`config.mk`:
```
export PLATFORM = ihp-sg13g2
export DESIGN_NAME = instruction_fetch_unit_flat
export DESIGN_NICKNAME = d
export VERILOG_FILES = /design/src/rtl/instruction_fetch_unit_if.sv /design/src/rtl/instruction_fetch_unit.sv /design/src/flat_wrapper.sv
export SDC_FILE = /design/constraint.sdc
export NUM_CORES = 1
export LEC_CHECK = 0
export BUFFER_PORTS_ARGS = -buffer_cell sg13g2_buf_2
export CORE_AREA = 20 20 184 187
export DETAILED_ROUTE_END_ITERATION = 16
export DIE_AREA = 0 0 204 207
export PLACE_DENSITY = 0.87
export SYNTH_ARGS = -nofsm -noshare
export SYNTH_HDL_FRONTEND = slang
export SYNTH_SLANG_ARGS = --single-unit
```
`constraint.sdc`:
```
create_clock -name clk -period 3 [get_ports clk]
set_input_delay 0.6 -clock clk [delete_from_list [all_inputs] [get_ports clk]]
set_output_delay 0.6 -clock clk [all_outputs]
set_load 0.01 [all_outputs]
```
`src/rtl/instruction_fetch_unit_if.sv`:
```
// Fetch-unit bus bundle: instruction-memory request/response channel,
// backend redirect, and the decode-stage handoff.
interface instruction_fetch_unit_if;
  logic        imem_req_valid;
  logic        imem_req_ready;
  logic [31:0] imem_req_addr;
  logic        imem_rsp_valid;
  logic [31:0] imem_rsp_data;
  logic        imem_rsp_err;
  logic        redirect_valid;
  logic [31:0] redirect_pc;
  logic        id_valid;
  logic        id_ready;
  logic [31:0] id_instr;
  logic [31:0] id_pc;
  logic        id_fetch_fault;

  // The fetch unit itself.
  modport master (
    output imem_req_valid, imem_req_addr,
    input  imem_req_ready, imem_rsp_valid, imem_rsp_data, imem_rsp_err,
    input  redirect_valid, redirect_pc,
    output id_valid, id_instr, id_pc, id_fetch_fault,
    input  id_ready
  );

  // Memory, backend and decoder side.
  modport slave (
    input  imem_req_valid, imem_req_addr,
    output imem_req_ready, imem_rsp_valid, imem_rsp_data, imem_rsp_err,
    output redirect_valid, redirect_pc,
    input  id_valid, id_instr, id_pc, id_fetch_fault,
    output id_ready
  );
endinterface

```
`src/rtl/instruction_fetch_unit.sv`:
```
// Instruction fetch unit: issues one word fetch at a time, buffers the
// returned instructions in a small FIFO for decode, and restarts fetch on a
// backend redirect. An access fault is delivered as a faulting NOP and
// stops fetching until the next redirect.
module instruction_fetch_unit #(
  parameter logic [31:0] RESET_PC   = 32'h0000_0000,
  parameter int unsigned FIFO_DEPTH = 2
) (
  input logic                      clk,
  input logic                      reset_n,
  instruction_fetch_unit_if.master bus
);
  localparam int unsigned      PTR_W     = $clog2(FIFO_DEPTH);
  localparam int unsigned      CNT_W     = PTR_W + 1;
  localparam logic [CNT_W-1:0] FULL_CNT  = CNT_W'(FIFO_DEPTH);
  localparam logic [31:0]      NOP_INSTR = 32'h0000_0013;

  typedef enum logic [1:0] {REQ, WAIT, DRAIN, HALT} state_e;

  state_e           state_q, state_d;
  logic [31:0]      fetch_pc_q, fetch_pc_d;
  logic [31:0]      inflight_pc_q, inflight_pc_d;
  logic             req_valid_q, req_valid_d;
  logic [CNT_W-1:0] count_q, count_d;
  logic [PTR_W-1:0] wr_ptr_q, wr_ptr_d;
  logic [PTR_W-1:0] rd_ptr_q, rd_ptr_d;

  logic             handshake;
  logic             push;
  logic             pop;
  logic [31:0]      push_instr;
  logic             push_fault;

  logic [31:0]      slot_pc    [FIFO_DEPTH];
  logic [31:0]      slot_instr [FIFO_DEPTH];
  logic             slot_fault [FIFO_DEPTH];

  // Redirect targets are word aligned; the two low bits are dropped.
  logic unused_redirect_lsbs;
  assign unused_redirect_lsbs = ^bus.redirect_pc[1:0];

  assign handshake = req_valid_q & bus.imem_req_ready;

  // Next fetch state, fetch pointer and buffer write request.
  always_comb begin
    state_d       = state_q;
    fetch_pc_d    = fetch_pc_q;
    inflight_pc_d = inflight_pc_q;
    push          = 1'b0;
    push_instr    = bus.imem_rsp_data;
    push_fault    = 1'b0;
    case (state_q)
      REQ: begin
        if (handshake) begin
          state_d       = WAIT;
          inflight_pc_d = fetch_pc_q;
          fetch_pc_d    = fetch_pc_q + 32'd4;
        end
      end
      WAIT: begin
        if (bus.imem_rsp_valid) begin
          push = 1'b1;
          if (bus.imem_rsp_err) begin
            push_instr = NOP_INSTR;
            push_fault = 1'b1;
            state_d    = HALT;
          end else begin
            state_d = REQ;
          end
        end
      end
      DRAIN: begin
        // The answer to a request made before the redirect is thrown away.
        if (bus.imem_rsp_valid) begin
          state_d = REQ;
        end
      end
      HALT: begin
        state_d = HALT;
      end
      default: begin
        state_d = REQ;
      end
    endcase
    // A redirect overrides everything; a response in the same cycle is dropped,
    // and a request still owed an answer sends the FSM to DRAIN.
    if (bus.redirect_valid) begin
      push       = 1'b0;
      fetch_pc_d = {bus.redirect_pc[31:2], 2'b00};
      if (((state_q == WAIT || state_q == DRAIN) && !bus.imem_rsp_valid) ||
          (state_q == REQ && handshake)) begin
        state_d = DRAIN;
      end else begin
        state_d = REQ;
      end
    end
  end

  // Buffer occupancy; a redirect flushes and overrides any pop.
  always_comb begin
    pop      = (count_q != '0) & bus.id_ready & ~bus.redirect_valid;
    wr_ptr_d = wr_ptr_q;
    rd_ptr_d = rd_ptr_q;
    count_d  = count_q;
    if (bus.redirect_valid) begin
      rd_ptr_d = wr_ptr_q;
      count_d  = '0;
    end else begin
      wr_ptr_d = wr_ptr_q + PTR_W'(push);
      rd_ptr_d = rd_ptr_q + PTR_W'(pop);
      count_d  = count_q + CNT_W'(push) - CNT_W'(pop);
    end
    // Only REQ issues and nothing is outstanding there, so free space in the
    // buffer is the whole issue condition.
    req_valid_d = (state_d == REQ) && (count_d < FULL_CNT);
  end

  // FSM, fetch pointer and registered request valid.
  always_ff @(posedge clk or negedge reset_n) begin
    if (!reset_n) begin
      state_q       <= REQ;
      fetch_pc_q    <= RESET_PC;
      inflight_pc_q <= RESET_PC;
      req_valid_q   <= 1'b0;
    end else begin
      state_q       <= state_d;
      fetch_pc_q    <= fetch_pc_d;
      inflight_pc_q <= inflight_pc_d;
      req_valid_q   <= req_valid_d;
    end
  end

  // Buffer pointers and entry count.
  always_ff @(posedge clk or negedge reset_n) begin
    if (!reset_n) begin
      count_q  <= '0;
      wr_ptr_q <= '0;
      rd_ptr_q <= '0;
    end else begin
      count_q  <= count_d;
      wr_ptr_q <= wr_ptr_d;
      rd_ptr_q <= rd_ptr_d;
    end
  end

  for (genvar gi = 0; gi < FIFO_DEPTH; gi++) begin : g_slot
    logic [31:0] pc_q;
    logic [31:0] instr_q;
    logic        fault_q;

    // Capture the pushed entry when the write pointer selects this slot.
    always_ff @(posedge clk or negedge reset_n) begin
      if (!reset_n) begin
        pc_q    <= '0;
        instr_q <= '0;
        fault_q <= 1'b0;
      end else if (push && (wr_ptr_q == PTR_W'(gi))) begin
        pc_q    <= inflight_pc_q;
        instr_q <= push_instr;
        fault_q <= push_fault;
      end
    end

    assign slot_pc[gi]    = pc_q;
    assign slot_instr[gi] = instr_q;
    assign slot_fault[gi] = fault_q;
  end

  assign bus.imem_req_valid = req_valid_q;
  assign bus.imem_req_addr  = fetch_pc_q;
  assign bus.id_valid       = (count_q != '0);
  assign bus.id_pc          = slot_pc[rd_ptr_q];
  assign bus.id_instr       = slot_instr[rd_ptr_q];
  assign bus.id_fetch_fault = slot_fault[rd_ptr_q];
endmodule

```
`src/flat_wrapper.sv`:
```
// flat-port wrapper written by rule: the top's interface ports become plain ports
module instruction_fetch_unit_flat 
#(
  parameter logic [31:0] RESET_PC   = 32'h0000_0000,
  parameter int unsigned FIFO_DEPTH = 2
)
  (clk, reset_n, bus_imem_req_valid, bus_imem_req_addr, bus_imem_req_ready, bus_imem_rsp_valid, bus_imem_rsp_data, bus_imem_rsp_err, bus_redirect_valid, bus_redirect_pc, bus_id_valid, bus_id_instr, bus_id_pc, bus_id_fetch_fault, bus_id_ready);
  instruction_fetch_unit_if bus_i ();
  input logic clk;
  input logic reset_n;
  output wire logic [$bits(bus_i.imem_req_valid)-1:0] bus_imem_req_valid;
  output wire logic [$bits(bus_i.imem_req_addr)-1:0] bus_imem_req_addr;
  input wire logic [$bits(bus_i.imem_req_ready)-1:0] bus_imem_req_ready;
  input wire logic [$bits(bus_i.imem_rsp_valid)-1:0] bus_imem_rsp_valid;
  input wire logic [$bits(bus_i.imem_rsp_data)-1:0] bus_imem_rsp_data;
  input wire logic [$bits(bus_i.imem_rsp_err)-1:0] bus_imem_rsp_err;
  input wire logic [$bits(bus_i.redirect_valid)-1:0] bus_redirect_valid;
  input wire logic [$bits(bus_i.redirect_pc)-1:0] bus_redirect_pc;
  output wire logic [$bits(bus_i.id_valid)-1:0] bus_id_valid;
  output wire logic [$bits(bus_i.id_instr)-1:0] bus_id_instr;
  output wire logic [$bits(bus_i.id_pc)-1:0] bus_id_pc;
  output wire logic [$bits(bus_i.id_fetch_fault)-1:0] bus_id_fetch_fault;
  input wire logic [$bits(bus_i.id_ready)-1:0] bus_id_ready;
  assign bus_imem_req_valid = bus_i.imem_req_valid;
  assign bus_imem_req_addr = bus_i.imem_req_addr;
  assign bus_i.imem_req_ready = bus_imem_req_ready;
  assign bus_i.imem_rsp_valid = bus_imem_rsp_valid;
  assign bus_i.imem_rsp_data = bus_imem_rsp_data;
  assign bus_i.imem_rsp_err = bus_imem_rsp_err;
  assign bus_i.redirect_valid = bus_redirect_valid;
  assign bus_i.redirect_pc = bus_redirect_pc;
  assign bus_id_valid = bus_i.id_valid;
  assign bus_id_instr = bus_i.id_instr;
  assign bus_id_pc = bus_i.id_pc;
  assign bus_id_fetch_fault = bus_i.id_fetch_fault;
  assign bus_i.id_ready = bus_id_ready;
  instruction_fetch_unit #(.RESET_PC(RESET_PC), .FIFO_DEPTH(FIFO_DEPTH)) u_core (.clk(clk), .reset_n(reset_n), .bus(bus_i));
endmodule
```
`ihp-sg13g2_excerpts/config.mk`:
```
# From ihp-sg13g2/config.mk (excerpt)
# A value set with ?= is a default, which the design's own settings replace.
export DONT_USE_CELLS += \
sg13g2_lgcp_1 \
sg13g2_sighold \
sg13g2_slgcp_1 \
sg13g2_dfrbp_2
export IO_PLACER_V ?= Metal2
export IO_PLACER_H ?= Metal3
export MIN_ROUTING_LAYER    ?= Metal2
export MAX_ROUTING_LAYER    ?= Metal5
```
`ihp-sg13g2_excerpts/tech.lef`:
```
# From ihp-sg13g2/lef/sg13g2_tech.lef (excerpt)
LAYER Metal1
  TYPE ROUTING ;
  DIRECTION HORIZONTAL ;
  PITCH 0.42 ;
  WIDTH 0.16 ;
END Metal1
LAYER Metal2
  TYPE ROUTING ;
  DIRECTION VERTICAL ;
  PITCH 0.48 ;
  WIDTH 0.20 ;
END Metal2
LAYER Metal3
  TYPE ROUTING ;
  DIRECTION HORIZONTAL ;
  PITCH 0.42 ;
  WIDTH 0.20 ;
END Metal3
LAYER Metal4
  TYPE ROUTING ;
  DIRECTION VERTICAL ;
  PITCH 0.48 ;
  WIDTH 0.20 ;
END Metal4
LAYER Metal5
  TYPE ROUTING ;
  DIRECTION HORIZONTAL ;
  PITCH 0.42 ;
  WIDTH 0.20 ;
END Metal5
# From ihp-sg13g2/lef/sg13g2_stdcell.lef (excerpt)
SITE CoreSite
  CLASS CORE ;
  SIZE 0.48 BY 3.78 ;
END CoreSite
```
`ihp-sg13g2_excerpts/setRC.tcl`:
```
# From ihp-sg13g2/setRC.tcl (excerpt)
# kohm/um and pF/um, for estimates until the routed wires are extracted.
set_layer_rc -layer Metal2 -resistance 2.53519E-03 -capacitance 1.69121E-04
set_layer_rc -layer Metal3 -resistance 1.54329E-03 -capacitance 1.82832E-04
set_layer_rc -layer Metal4 -resistance 6.31424E-04 -capacitance 1.66454E-04
set_layer_rc -layer Metal5 -resistance 6.84051E-04 -capacitance 8.57431E-05
set_wire_rc -signal -resistance 2.07259E-03 -capacitance 1.73072E-04
set_wire_rc -clock -resistance 2.48603E-03 -capacitance 1.44812E-04
```
`ihp-sg13g2_excerpts/cells.lib`:
```
/* Excerpt of the cell library that the flow read, with its values unchanged. Cells: for some kinds
   of gate, the type with the most total area after synthesis of run 1. It also covers part of the
   worst setup path after layout of run 1. Delay tables are given for some arcs of that path, cut to
   the rows and columns near its slews and loads. Where several tables fit an arc's edges, the
   slowest sets its delay; tables that set no delay on this path are left out. Other cells,
   attributes and tables are omitted. */
/* ihp-sg13g2/lib/sg13g2_stdcell_typ_1p20V_25C.lib */
library (sg13g2_stdcell_typ_1p20V_25C) {
  delay_model : table_lookup;
  capacitive_load_unit (1,pf);
  leakage_power_unit : "1pW";
  time_unit : "1ns";
  voltage_unit : "1V";
  nom_temperature : 25;
  nom_voltage : 1.2;
  operating_conditions (sg13g2_stdcell_typ_1p20V_25C) {
    process : 1;
    temperature : 25;
    voltage : 1.2;
  }
  lu_table_template (TIMING_DELAY_7x7ds1) {
    variable_1 : input_net_transition;
    variable_2 : total_output_net_capacitance;
  }
  cell (sg13g2_buf_1) {
    area : 7.2576;
    pin (X) {
      direction : "output";
      function : "A";
      timing () {
        related_pin : "A";
        timing_sense : positive_unate;
        timing_type : combinational;
        cell_rise (TIMING_DELAY_7x7ds1) {
          index_1 ("0.0966, 0.174, 0.3294");
          index_2 ("0.0234, 0.039, 0.0648");
          values ( \
            "0.149228, 0.192875, 0.26469", \
            "0.170779, 0.214343, 0.286279", \
            "0.202704, 0.246186, 0.317797" \
          );
        }
      }
    }
    pin (A) {
      direction : "input";
      capacitance : 0.00226339;
    }
  }
  cell (sg13g2_buf_2) {
    area : 9.072;
    pin (X) {
      direction : "output";
      function : "A";
      timing () {
        related_pin : "A";
        timing_sense : positive_unate;
        timing_type : combinational;
        cell_rise (TIMING_DELAY_7x7ds1) {
          index_1 ("0.0966, 0.174");
          index_2 ("0.0468, 0.078, 0.1296");
          values ( \
            "0.164723, 0.20844, 0.280341", \
            "0.190429, 0.234213, 0.306203" \
          );
        }
        cell_fall (TIMING_DELAY_7x7ds1) {
          index_1 ("0.0186, 0.0966, 0.174");
          index_2 ("0.001, 0.0468, 0.078");
          values ( \
            "0.0610477, 0.122568, 0.157706", \
            "0.0973287, 0.160149, 0.195372", \
            "0.121182, 0.185907, 0.221283" \
          );
        }
      }
    }
    pin (A) {
      direction : "input";
      capacitance : 0.00261926;
    }
  }
  cell (sg13g2_dfrbpq_1) {
    area : 48.9888;
    cell_leakage_power : 510.516;
    pin (Q) {
      direction : "output";
      function : "IQ";
      timing () {
        related_pin : "CLK";
        timing_sense : non_unate;
        timing_type : rising_edge;
        cell_rise (TIMING_DELAY_7x7ds1) {
          index_1 ("0.0186, 0.0966");
          index_2 ("0.039, 0.0648");
          values ( \
            "0.264872, 0.336742", \
            "0.303134, 0.374646" \
          );
        }
      }
    }
    pin (CLK) {
      direction : "input";
      capacitance : 0.00276968;
    }
    pin (D) {
      direction : "input";
      capacitance : 0.00141962;
    }
    pin (RESET_B) {
      direction : "input";
      capacitance : 0.00508666;
    }
    ff (IQ,IQN) {
      clear : "RESET_B'";
      clocked_on : "CLK";
      next_state : "D";
    }
  }
  cell (sg13g2_mux2_1) {
    area : 18.144;
    cell_leakage_power : 246.339;
    pin (X) {
      direction : "output";
      function : "(!S*A0)+(S*A1)";
      timing () {
        related_pin : "S";
        timing_sense : negative_unate;
        timing_type : combinational;
        when : "(A0 * !A1)";
        cell_fall (TIMING_DELAY_7x7ds1) {
          index_1 ("0.174, 0.3294");
          index_2 ("0.001, 0.0234");
          values ( \
            "0.193266, 0.259153", \
            "0.223782, 0.289763" \
          );
        }
      }
    }
    pin (A0) {
      direction : "input";
      capacitance : 0.00278055;
    }
    pin (A1) {
      direction : "input";
      capacitance : 0.00288461;
    }
    pin (S) {
      direction : "input";
      capacitance : 0.00505031;
    }
  }
  cell (sg13g2_nand2_1) {
    area : 7.2576;
    cell_leakage_power : 81.2456;
    pin (Y) {
      direction : "output";
      function : "!(A*B)";
    }
    pin (A) {
      direction : "input";
      capacitance : 0.00288593;
    }
    pin (B) {
      direction : "input";
      capacitance : 0.00297812;
    }
  }
}
```
* Cells and area after synthesis of run 1, for the excerpt's cell types
Instances and area:
- dfrbpq_1 | number 193, area 9454.8 um^2
- mux2_1 | number 153, area 2776.0 um^2
- nand2_1 | number 141, area 1023.3 um^2
- buf_1 | number 41, area 297.6 um^2
- buf_2 | number 17, area 154.2 um^2
- other types (23) | number 220, area 2220.7 um^2
- all cells | number 765, area 15926.7 um^2

* Slew, load and delay along the final worst setup path of run 1
With extracted wires. A load is pins plus wire; the timer also models wire resistance, so a delay can differ from the table's value at that load.
Start of the path: kind reg-to-output, clock arrival at the launching flip-flop 0.3663 ns
Arc by arc:
- dfrbpq_1 | timing arc CLK->Q, edge in and out rise->rise, input wire delay 0.0000 ns, input slew 0.0259 ns, fanout 7, output load 0.0457 pF, arc delay 0.2867 ns
- buf_1 | timing arc A->X, edge in and out rise->rise, input wire delay 0.0004 ns, input slew 0.1898 ns, fanout 5, output load 0.0407 pF, arc delay 0.2221 ns
- buf_2 | timing arc A->X, edge in and out rise->rise, input wire delay 0.0002 ns, input slew 0.1715 ns, fanout 7, output load 0.0561 pF, arc delay 0.2022 ns
- buf_1 | timing arc A->X, edge in and out rise->rise, input wire delay 0.0006 ns, input slew 0.1216 ns, fanout 8, output load 0.0589 pF, arc delay 0.2541 ns
- mux2_1 | timing arc S->X, edge in and out rise->fall, input wire delay 0.0020 ns, input slew 0.2441 ns, fanout 1, output load 0.0036 pF, arc delay 0.2148 ns
- buf_2 | timing arc A->X, edge in and out fall->fall, input wire delay 0.0000 ns, input slew 0.0367 ns, fanout 1, output load 0.0279 pF, arc delay 0.1052 ns
End of the path: arrival time 1.6555 ns, data required time 2.4000 ns, slack 0.7445 ns

==> results.yml, run 1 <==
cts:
  path_clk_slew_ps: 30
  clk_latency_ps: 370
  cts.sinks: 193
  cts_setup_buffers: 0
  cts_buffers: 49
  h-tree-depth: 5
  cts_tree: "built"
  hold_buffers: 0
  cts_root_buf: "buf_8"
  cts_resized: 0
  clk_path_buf_depth: 3
pwr:
  swShare: 0.208
  power.switching_w: 0.00196
  power_density_mw_per_mm2: 491
  ir_worst_vdd_mv: 7.16
  leakage_nw: 629
  p_comb_frac: 0.200
  p_int_w: 0.00744
  power_frac_seq: 0.552
  clockPowerShare: 0.248
synth:
  syn_area_mm2: 0.0159
  syn_area_per_cell_um2: 20.8
  synth.distinct_cells: 28
  synth_seq_cells: 193
  syn_inst: 765
  ys_warn_count: 1
  synth_ff_type: "dfrbpq_1"
  ys_seq_area_frac: 0.594
hold_path:
  hold_path.class: "flip-flop to flip-flop"
drt:
  drt-vias-per-instance: 6.06
  routed_wl_um: 29200
  drt_iter0_drc: 264
  postRouteAntennaNets: 0
  first_pass_iters: 4
  num_vias: 6146
  drc: 0
  wl_per_cell_um: 28.8
setup_path:
  setup.worst_path.start_class: "flip-flop"
  crit_type: "flip-flop to output pin"
  cp_max_fo: 8
  crit_path_end_kind: "output pin"
  arrival_ps: 1660
  worstPathRequired_ps: 2400
finish:
  mostFrequentLayoutCells: "dfrbpq_1, buf_2, mux2_1, nand2_1, o21ai_1"
  final_util: 0.719
  num-nets-final: 1086
  insertedDiodeCount: 0
  area_delta_synth_final_pct: 20.1
  num-fill-cells: 1069
  layout_commonest_cell: "dfrbpq_1"
  drive_above_1_share: 0.215
  design_area_mm2: 0.0191
floorplan:
  die_h_um: 207
  row_count: 43
  pin_count: 170
  die_w_um: 204
  initial_core_util: 0.599
  dieArea_mm2: 0.0422
  core-area_mm2: 0.0266
  taps: 0
grt:
  globalRouteOverflowTotal: 0
  grt_max_degree: 17
  grt_usage: 0.0927
  antenna_found_initial: 0
  grt_pass1_vias: 6562
  grt_pass1_wl_um: 45200
timing:
  setup_viol: 0
  hold_violations: 0
  min_period_over_period: 0.752
  drv_slew: 0
  slew_headroom: 0.824
  tightest_slew_ps: 440
  grt_setup_unrepaired: "false"
  skew_ps: 8.88
  setup-tns-final_ps: 0
  min_period_ps: 2260
  holdWs_ps: 279
  fmax_mhz: 443
  drv_fanout: 1
outcome:
  violations: "fanout limit"
  status: "finished with violations"
placement:
  dpl-instance-area_mm2: 0.0176
  gp_congestion: 0.555
  dpl.hpwl_um: 22500
  portBuffers: 163
flow_run:
  cap_viol_max_count: 0
cell usage after synthesis (7+ instances only):
library cell / number / area [um^2]
xor2_1: 12 / 174
a21oi_1: 9 / 81.6
nand3_1: 7 / 63.5
nor2_1: 10 / 72.6
nand2_1: 141 / 1020
xnor2_1: 16 / 232
dfrbpq_1: 193 / 9450
nor3_1: 10 / 90.7
inv_1: 11 / 59.9
buf_1: 41 / 298
nor4_1: 8 / 87.1
and4_1: 7 / 102
buf_2: 17 / 154
mux2_1: 153 / 2780
o21ai_1: 97 / 880
critical path, cell delays in order, from the launching register on:
cell and delay, ps:
dfrbpq_1 290, buf_1 220, buf_2 200, buf_1 250
mux2_1 210, buf_2 110
cells by family (layout without fill, tap and decap cells):
| family | Yosys count | after routing | synth area share |
|---|---|---|---|
| compound gates | 111 | 111 | 0.0640 |
| xor+xnor | 28 | 28 | 0.0255 |
| buf+inv | 71 | 317 | 0.0345 |
| flops | 193 | 193 | 0.594 |
| mux | 153 | 153 | 0.174 |
| other cells | 1 | 4 | 0.000456 |
| simple gates | 208 | 208 | 0.108 |
power by group through the flow:
| stage | Clock (W) | Sequential, W | Combinational [W] |
|---|---|---|---|
| after floorplan | 0 | 0.00509 | 0.00122 |
| after global placement | 0 | 0.00518 | 0.00184 |
| after detailed placement | 0 | 0.00522 | 0.00190 |
| after CTS | 0.00236 | 0.00520 | 0.00191 |
| after global routing | 0.00246 | 0.00527 | 0.00206 |
| final | 0.00233 | 0.00519 | 0.00188 |
metal layers:
layer / wire (um) / global-route usage
Metal4: 604 / 0
Metal3: 12900 / 0.147
Metal2: 15700 / 0.235
Metal5: 0 / 0
stage by stage:
stage	power [W]	instances	setup WS (ps)
after floorplan	0.00631	768	1410
after global placement	0.00702	964	930
after detailed placement	0.00712	964	860
after CTS	0.00947	1014	674
after global routing	0.00980	1014	600
final	0.00940	1014	745
layout make-up:
type / count / area (um^2) / share of cell area
Multi-Input combinational cell: 500 / 5910 / 0.309
Sequential cell: 193 / 9450 / 0.494
Tie cell: 4 / 29.0 / 0.00152
Timing Repair Buffer: 256 / 2160 / 0.113
Inverter: 11 / 59.9 / 0.00313
Clock inverter: 1 / 5.44 / 0.000285
Clock buffer: 49 / 1500 / 0.0786
state kept, by name (all words and copies together), names as in the netlist:
name / cells
u_core.bus.imem_req_addr: 30
u_core.bus.imem_req_valid: 1
u_core.count_q: 2
u_core.g_slot.fault_q: 2
u_core.g_slot.instr_q: 64
u_core.g_slot.pc_q: 60
u_core.inflight_pc_q: 30
u_core.rd_ptr_q: 1
u_core.state_q: 2
u_core.wr_ptr_q: 1
final timing paths:
path,startpoint,to,slack (ps),cells past startpoint
worst max-delay path,u_core.rd_ptr_q,bus_id_pc[31],740,5
worst min-delay path,u_core.g_slot[0].instr_q[9],u_core.g_slot[0].instr_q[9],280,2
worst max register to register,u_core.bus.imem_req_addr[5],u_core.bus.imem_req_addr[19],1290,7
worst min register to register,u_core.g_slot[0].instr_q[9],u_core.g_slot[0].instr_q[9],280,2
max in group asynchronous,reset_n,u_core.g_slot[1].instr_q[4],1740,4
min in group asynchronous,reset_n,u_core.bus.imem_req_addr[30],490,1
(Power assumes the default switching activity.)
==> run 2: changes to the inputs <==
--- a/config.mk
+++ b/config.mk
@@ -5,11 +5,12 @@
 export SDC_FILE = /design/constraint.sdc
 export NUM_CORES = 1
 export LEC_CHECK = 0
+export ABC_AREA = 1
 export BUFFER_PORTS_ARGS = -buffer_cell sg13g2_buf_2
-export CORE_AREA = 20 20 184 187
+export CORE_AREA = 20 20 200 203
 export DETAILED_ROUTE_END_ITERATION = 16
-export DIE_AREA = 0 0 204 207
-export PLACE_DENSITY = 0.87
+export DIE_AREA = 0 0 220 223
+export PLACE_DENSITY = 0.78
 export SYNTH_ARGS = -nofsm -noshare
 export SYNTH_HDL_FRONTEND = slang
 export SYNTH_SLANG_ARGS = --single-unit
==> constraint.sdc (replaced) <==
create_clock -name clk -period 2 [get_ports clk]
set_input_delay 0.4 -clock clk [delete_from_list [all_inputs] [get_ports clk]]
set_output_delay 0.4 -clock clk [all_outputs]
set_load 0.01 [all_outputs]
==> run 2 against run 1 <==
Compared with the run above:
- the run still ends with fanout limit unresolved
- routed wire length rose by 7.9%
- synthesized area rose by 1.7%
- critical path type is now flip-flop to flip-flop
- count of clock-buffer cells in the layout unchanged
- largest power group unchanged
- clock power is 52% higher
- die area is 16% higher
- highest routed layer is now Metal5
- total power grew 44%
==> results.yml, run 2 <==
pwr:
  leakage_nw: 899
  p_comb_frac: 0.194
  power_frac_seq: 0.545
  clockPowerShare: 0.261
  power.switching_w: 0.00295
  ir_worst_vdd_mv: 8.77
  p_int_w: 0.0106
  swShare: 0.218
  power_density_mw_per_mm2: 685
  power.total_w: 0.0135
floorplan:
  taps: 0
  row_count: 47
  die_w_um: 220
  dieArea_mm2: 0.0491
  pin_count: 170
  die_h_um: 223
  core-area_mm2: 0.0319
  initial_core_util: 0.508
setup_path:
  cp_top_family: "simple AND/OR/NAND/NOR gates"
  reg2regPathDepth: 14
  crit_slowest_cell: "dfrbpq_2"
  r2r-start: "u_core.bus.imem_req_addr[2]"
  cp_cell_sequence: "nand2_2 > nor3_2 > nand4_1 > nor3_2 > nand4_1 > buf_2 > nor3_2 > nand4_1 > nor3_2 > buf_1 > nand3_1 > nand2b_1 > nand3_1 > nand2_1"
  arrival_ps: 2190
  critPathMaxStageDelay_ps: 190
  r2r_setup_slack_ps: 60
  crit_top_cell: "nor3_2"
  rr_endpoint: "u_core.bus.imem_req_addr[27]"
  crit_type: "flip-flop to flip-flop"
  worstPathRequired_ps: 2250
  cp_max_fo: 4
  setup.worst_path.start_class: "flip-flop"
  path_buf_inv: 2
  crit_path_end_kind: "flip-flop"
timing:
  hold_violations: 0
  drv_fanout: 1
  min_period_over_period: 0.968
  skew_ps: 5.41
  tightest_slew_ps: 395
  min_period_ps: 1940
  holdWs_ps: 232
  drv_slew: 0
  grt_setup_unrepaired: "true"
  setup_viol: 0
  setup-tns-final_ps: 0
  fmax_mhz: 517
  slew_headroom: 0.842
outcome:
  violations: "fanout limit"
  status: "finished with violations"
finish:
  num-fill-cells: 1595
  final_util: 0.619
  drive_above_1_share: 0.195
  insertedDiodeCount: 0
  largest_reg_flops: 64
  reg.largest.list: "u_core.g_slot.instr_q (64), u_core.g_slot.pc_q (60)"
  top_register: "u_core.g_slot.instr_q"
  layout_commonest_cell: "dfrbpq_1"
  num-nets-final: 1290
  area_delta_synth_final_pct: 21.9
  mostFrequentLayoutCells: "dfrbpq_1, buf_2, nand2_1, o21ai_1, buf_1"
  layoutNonFillerInstCount: 1218
synth:
  netlist_top_cells_area: "dfrbpq_1, o21ai_1, mux2_1"
  syn_inst: 925
  synth_seq_cells: 193
  synth.distinct_cells: 24
  synth_most_common_cell: "dfrbpq_1"
  synth_common_cells: "dfrbpq_1, nand2_1, o21ai_1, inv_1, mux2_1"
  ys_warn_count: 1
  syn_area_mm2: 0.0162
  synth_ff_type: "dfrbpq_1"
  synth_area_leader_cell: "dfrbpq_1"
  ys_seq_area_frac: 0.584
  syn_area_per_cell_um2: 17.5
  synth_top_area_frac: 0.584
drt:
  routed_wl_um: 31500
  wl_per_cell_um: 25.8
  drt_iter0_drc: 275
  drc: 0
  num_vias: 7108
  first_pass_iters: 4
  postRouteAntennaNets: 0
  drt-vias-per-instance: 5.84
grt:
  globalRouteOverflowTotal: 0
  grt_pass1_vias: 7497
  antenna_found_initial: 0
  grt_max_degree: 17
  grt_pass1_wl_um: 48700
  grt_usage: 0.0857
placement:
  dp_cells: 1157
  gp_congestion: 0.550
  portBuffers: 163
  dpl.hpwl_um: 24100
cts:
  path_clk_slew_ps: 30
  cts_buffers: 49
  h-tree-depth: 5
  clk_path_buf_depth: 3
  cts_tree: "built"
  clk_latency_ps: 370
  cts_root_buf: "buf_8"
  cts.sinks: 193
  hold_buffers: 0
hold_path:
  hp-start: "bus_redirect_pc[3]"
  hold_path.class: "primary input to flip-flop"
  holdPathStages: 3
  whs_endpoint: "u_core.bus.imem_req_addr[3]"
flow_run:
  cap_viol_max_count: 0
==> run 2: cell count changes after synthesis, sizes merged, moves of 10 or more <==
cell,previous run,this run
nor4,10,0
nor2b,3,33
nand2,141,155
inv,11,85
a21oi,9,41
a22oi,3,29
mux2,153,63
o21ai,97,153
nor2,10,44
==> run 2: metal layers <==
| metal | vias up | track usage | wire length [um] |
|---|---|---|---|
| Metal5 | - | 0 | 7 |
| Metal4 | 2 | 0.00147 | 461 |
| Metal3 | 104 | 0.142 | 14600 |
| Metal2 | 3216 | 0.207 | 16500 |
| Metal1 | 3786 | - | - |
==> run 2: final cells by class <==
class / instances / area, um^2 / share of cell area
repair buffers: 307 / 2560 / 0.130
tie cells: 4 / 29.0 / 0.00147
clock inverters: 1 / 5.44 / 0.000276
multi-input cells: 579 / 5700 / 0.289
flip-flops and latches: 193 / 9460 / 0.479
clock buffers: 49 / 1500 / 0.0762
inverters: 85 / 475 / 0.0241
==> run 2: repair_timing <==
item,in CTS,in global routing
endpoints found under the setup margin,3,6
resized for setup,1,4
setup buffers,1,10
pin swaps,0,6
==> run 2: worst max path at each step <==
stage                                      from                      endpoint  slack [ps]  cells past startpoint
global placement    u_core.bus.imem_req_addr[2]  u_core.bus.imem_req_addr[31]          -5                     13
CTS                 u_core.bus.imem_req_addr[2]  u_core.bus.imem_req_addr[30]          10                     11
floorplan           u_core.bus.imem_req_addr[4]  u_core.bus.imem_req_addr[30]           8                     11
global route        u_core.bus.imem_req_addr[2]  u_core.bus.imem_req_addr[30]         -90                     12
detailed placement  u_core.bus.imem_req_addr[2]  u_core.bus.imem_req_addr[30]        -110                     11
finish              u_core.bus.imem_req_addr[2]  u_core.bus.imem_req_addr[27]          60                     14
==> run 2: logic make-up after synthesis <==
| family | share of synthesized area |
|---|---|
| and+or+nand+nor | 0.134 |
| AOI/OAI and AO/OA | 0.128 |
| DFF | 0.584 |
| buffers and inverters | 0.0644 |
| muxes | 0.0706 |
| xor gates and xnor gates | 0.0179 |
| other | 0.000448 |
==> run 2: per-stage QoR <==
stage / instance area (um^2) / setup slack (ps)
final: 19700 / 64.7
after global routing: 19700 / -89.7
after CTS: 19600 / 12.4
after detailed placement: 18100 / -110
after floorplan: 16200 / 8.08
after global placement: 18100 / -5.26
==> run 2: worst reg2reg max path, stage by stage (launching register included) <==
cell	delay, ps
dfrbpq_2	190
nand2_2	70
nor3_2	140
nand4_1	190
nor3_2	150
nand4_1	150
buf_2	130
nor3_2	100
nand4_1	180
nor3_2	180
buf_1	110
nand3_1	70
nand2b_1	60
nand3_1	70
nand2_1	40
==> run 2: power groups by stage <==
stage	Clock (W)	Sequential, W	Combinational [W]
final	0.00353	0.00737	0.00262
after global placement	0	0.00737	0.00258
after floorplan	0	0.00730	0.00159
after detailed placement	0	0.00741	0.00264
after global routing	0.00372	0.00745	0.00295
after CTS	0.00357	0.00737	0.00267
==> run 3: changes to the inputs <==
--- a/config.mk
+++ b/config.mk
@@ -6,11 +6,11 @@
 export NUM_CORES = 1
 export LEC_CHECK = 0
 export ABC_AREA = 1
-export BUFFER_PORTS_ARGS = -buffer_cell sg13g2_buf_2
-export CORE_AREA = 20 20 200 203
+export CORE_AREA = 20 20 192 195
 export DETAILED_ROUTE_END_ITERATION = 16
-export DIE_AREA = 0 0 220 223
-export PLACE_DENSITY = 0.78
+export DIE_AREA = 0 0 212 215
+export DONT_BUFFER_PORTS = 1
+export PLACE_DENSITY = 0.77
 export SYNTH_ARGS = -nofsm -noshare
 export SYNTH_HDL_FRONTEND = slang
 export SYNTH_SLANG_ARGS = --single-unit
==> run 3 against run 2 <==
Compared with the run above:
- the flow still finishes with violations (fanout limit)
- worst hold slack lost 120 ps
- routed wire length shrank 8.0%
- register-to-register slack gained 40 ps
- die area shrank 7.1%
- fmax increased by 2.1%
- largest power group unchanged
==> results.yml, run 3 (same netlist as run 2, synthesis figures left out) <==
outcome:
  status: "finished with violations"
  violations: "fanout limit"
timing:
  hold_violations: 0
  setup_viol: 0
  min_period_ps: 1900
  drv_slew: 0
  fmax_mhz: 527
  grt_setup_unrepaired: "true"
  skew_ps: 4.55
  tightest_slew_ps: 540
  min_period_over_period: 0.948
  drv_fanout: 1
  slew_headroom: 0.785
  finalWorstSetupSlack_ps: 104
drt:
  wl_per_cell_um: 28.5
  postRouteAntennaNets: 0
  num_vias: 6346
  drt-vias-per-instance: 6.25
  first_pass_iters: 4
  routed_wl_um: 29000
  drc: 0
  drt_iter0_drc: 320
pwr:
  leakage_nw: 821
  swShare: 0.212
  p_comb_frac: 0.156
  power_density_mw_per_mm2: 719
  power.total_w: 0.0129
  clockPowerShare: 0.272
  p_int_w: 0.0102
  power_frac_seq: 0.572
  ir_worst_vdd_mv: 5.85
  power.switching_w: 0.00274
cts:
  cts_root_buf: "buf_8"
  hold_buffers: 0
  cts_buffers: 49
  cts.sinks: 193
  clk_latency_ps: 370
  cts_tree: "built"
  clk_path_buf_depth: 3
  path_clk_slew_ps: 30
  h-tree-depth: 5
finish:
  area_delta_synth_final_pct: 11.0
  num-nets-final: 1088
  layoutNonFillerInstCount: 1016
  largest_reg_flops: 64
  reg.largest.list: "u_core.g_slot.instr_q (64), u_core.g_slot.pc_q (60)"
  drive_above_1_share: 0.0699
  top_register: "u_core.g_slot.instr_q"
  insertedDiodeCount: 0
  mostFrequentLayoutCells: "dfrbpq_1, nand2_1, o21ai_1, buf_1, inv_1"
  design_area_mm2: 0.0180
  layout_commonest_cell: "dfrbpq_1"
grt:
  grt_usage: 0.0844
  grt_pass1_wl_um: 44300
  grt_max_degree: 194
  antenna_found_initial: 0
  grt_pass1_vias: 6408
  globalRouteOverflowTotal: 0
placement:
  dpl_worst_slack_ps: 39.4
  dpl-instance-area_mm2: 0.0164
  gp_congestion: 0.561
  dpl.hpwl_um: 21100
  dp_cells: 954
  portBuffers: 0
floorplan:
  die_w_um: 212
  pin_count: 170
  dieArea_mm2: 0.0456
  row_count: 45
  die_h_um: 215
  taps: 0
  core-area_mm2: 0.0292
  initial_core_util: 0.554
setup_path:
  crit_path_end_kind: "flip-flop"
  worstPathRequired_ps: 2240
  arrival_ps: 2140
  setup.worst_path.start_class: "flip-flop"
  crit_type: "flip-flop to flip-flop"
  cp_max_fo: 4
hold_path:
  hold_path.class: "primary input to flip-flop"
flow_run:
  cap_viol_max_count: 0
-- run 3: worst paths after layout --
check / cells after the start / start / slack [ps] / end
max: 12 / u_core.bus.imem_req_addr[3] / 100 / u_core.bus.imem_req_addr[30]
min: 1 / bus_redirect_valid / 110 / u_core.state_q[0]
max reg2reg: 12 / u_core.bus.imem_req_addr[3] / 100 / u_core.bus.imem_req_addr[30]
min reg2reg: 2 / u_core.g_slot[1].fault_q / 290 / u_core.g_slot[1].fault_q
max in group asynchronous: 0 / reset_n / 1630 / u_core.g_slot[1].pc_q[7]
min in group asynchronous: 0 / reset_n / 150 / u_core.bus.imem_req_addr[27]
-- run 3: worst max-delay path, stage by stage, from the launching register on --
cell and delay, ps:
dfrbpq_2 190, nand2_2 60, nor3_2 120, nand4_1 180, nor3_2 150, nand4_1 170, buf_1 120, nor3_2 90
nand4_1 210, nor3_2 190, nand2_1 100, xor2_1 110, o21ai_1 80
-- run 3: timing repair --
| item | 4_1_cts | 5_1_grt |
|---|---|---|
| resized for setup | 0 | 6 |
| setup buffers | 0 | 12 |
| endpoints found under the setup margin | 0 | 9 |
-- run 3: through the flow --
step                      TNS, ps   util  hold WS, ps
after floorplan                 0      -          268
after global placement          0  0.560          277
after detailed placement        0  0.560          281
after CTS                       0  0.611          106
after global routing         -257  0.615          103
final                           0  0.615          110
-- run 3: power groups by stage --
stage                     logic (W)  clock network [W]  registers (W)
after floorplan             0.00159                  0        0.00730
after global placement      0.00199                  0        0.00741
after detailed placement    0.00205                  0        0.00744
after CTS                   0.00206            0.00357        0.00740
after global routing        0.00229            0.00372        0.00749
final                       0.00202            0.00352        0.00739
-- run 3: cell type report --
type | instances | area, um^2
Inverter | 85 | 475
Sequential cell | 193 | 9460
Clock inverter | 1 | 5.44
Multi-Input combinational cell | 579 | 5700
Timing Repair Buffer | 105 | 806
Fill cell | 1445 | 11200
Clock buffer | 49 | 1500
Tie cell | 4 | 29.0
-- run 3: layer usage --
| metal | wire length [um] | up-vias | track usage |
|---|---|---|---|
| Metal1 | - | 3368 | - |
| Metal2 | 15100 | 2877 | 0.208 |
| Metal3 | 13500 | 101 | 0.138 |
| Metal4 | 428 | 0 | 0 |
| Metal5 | 0 | - | 0 |
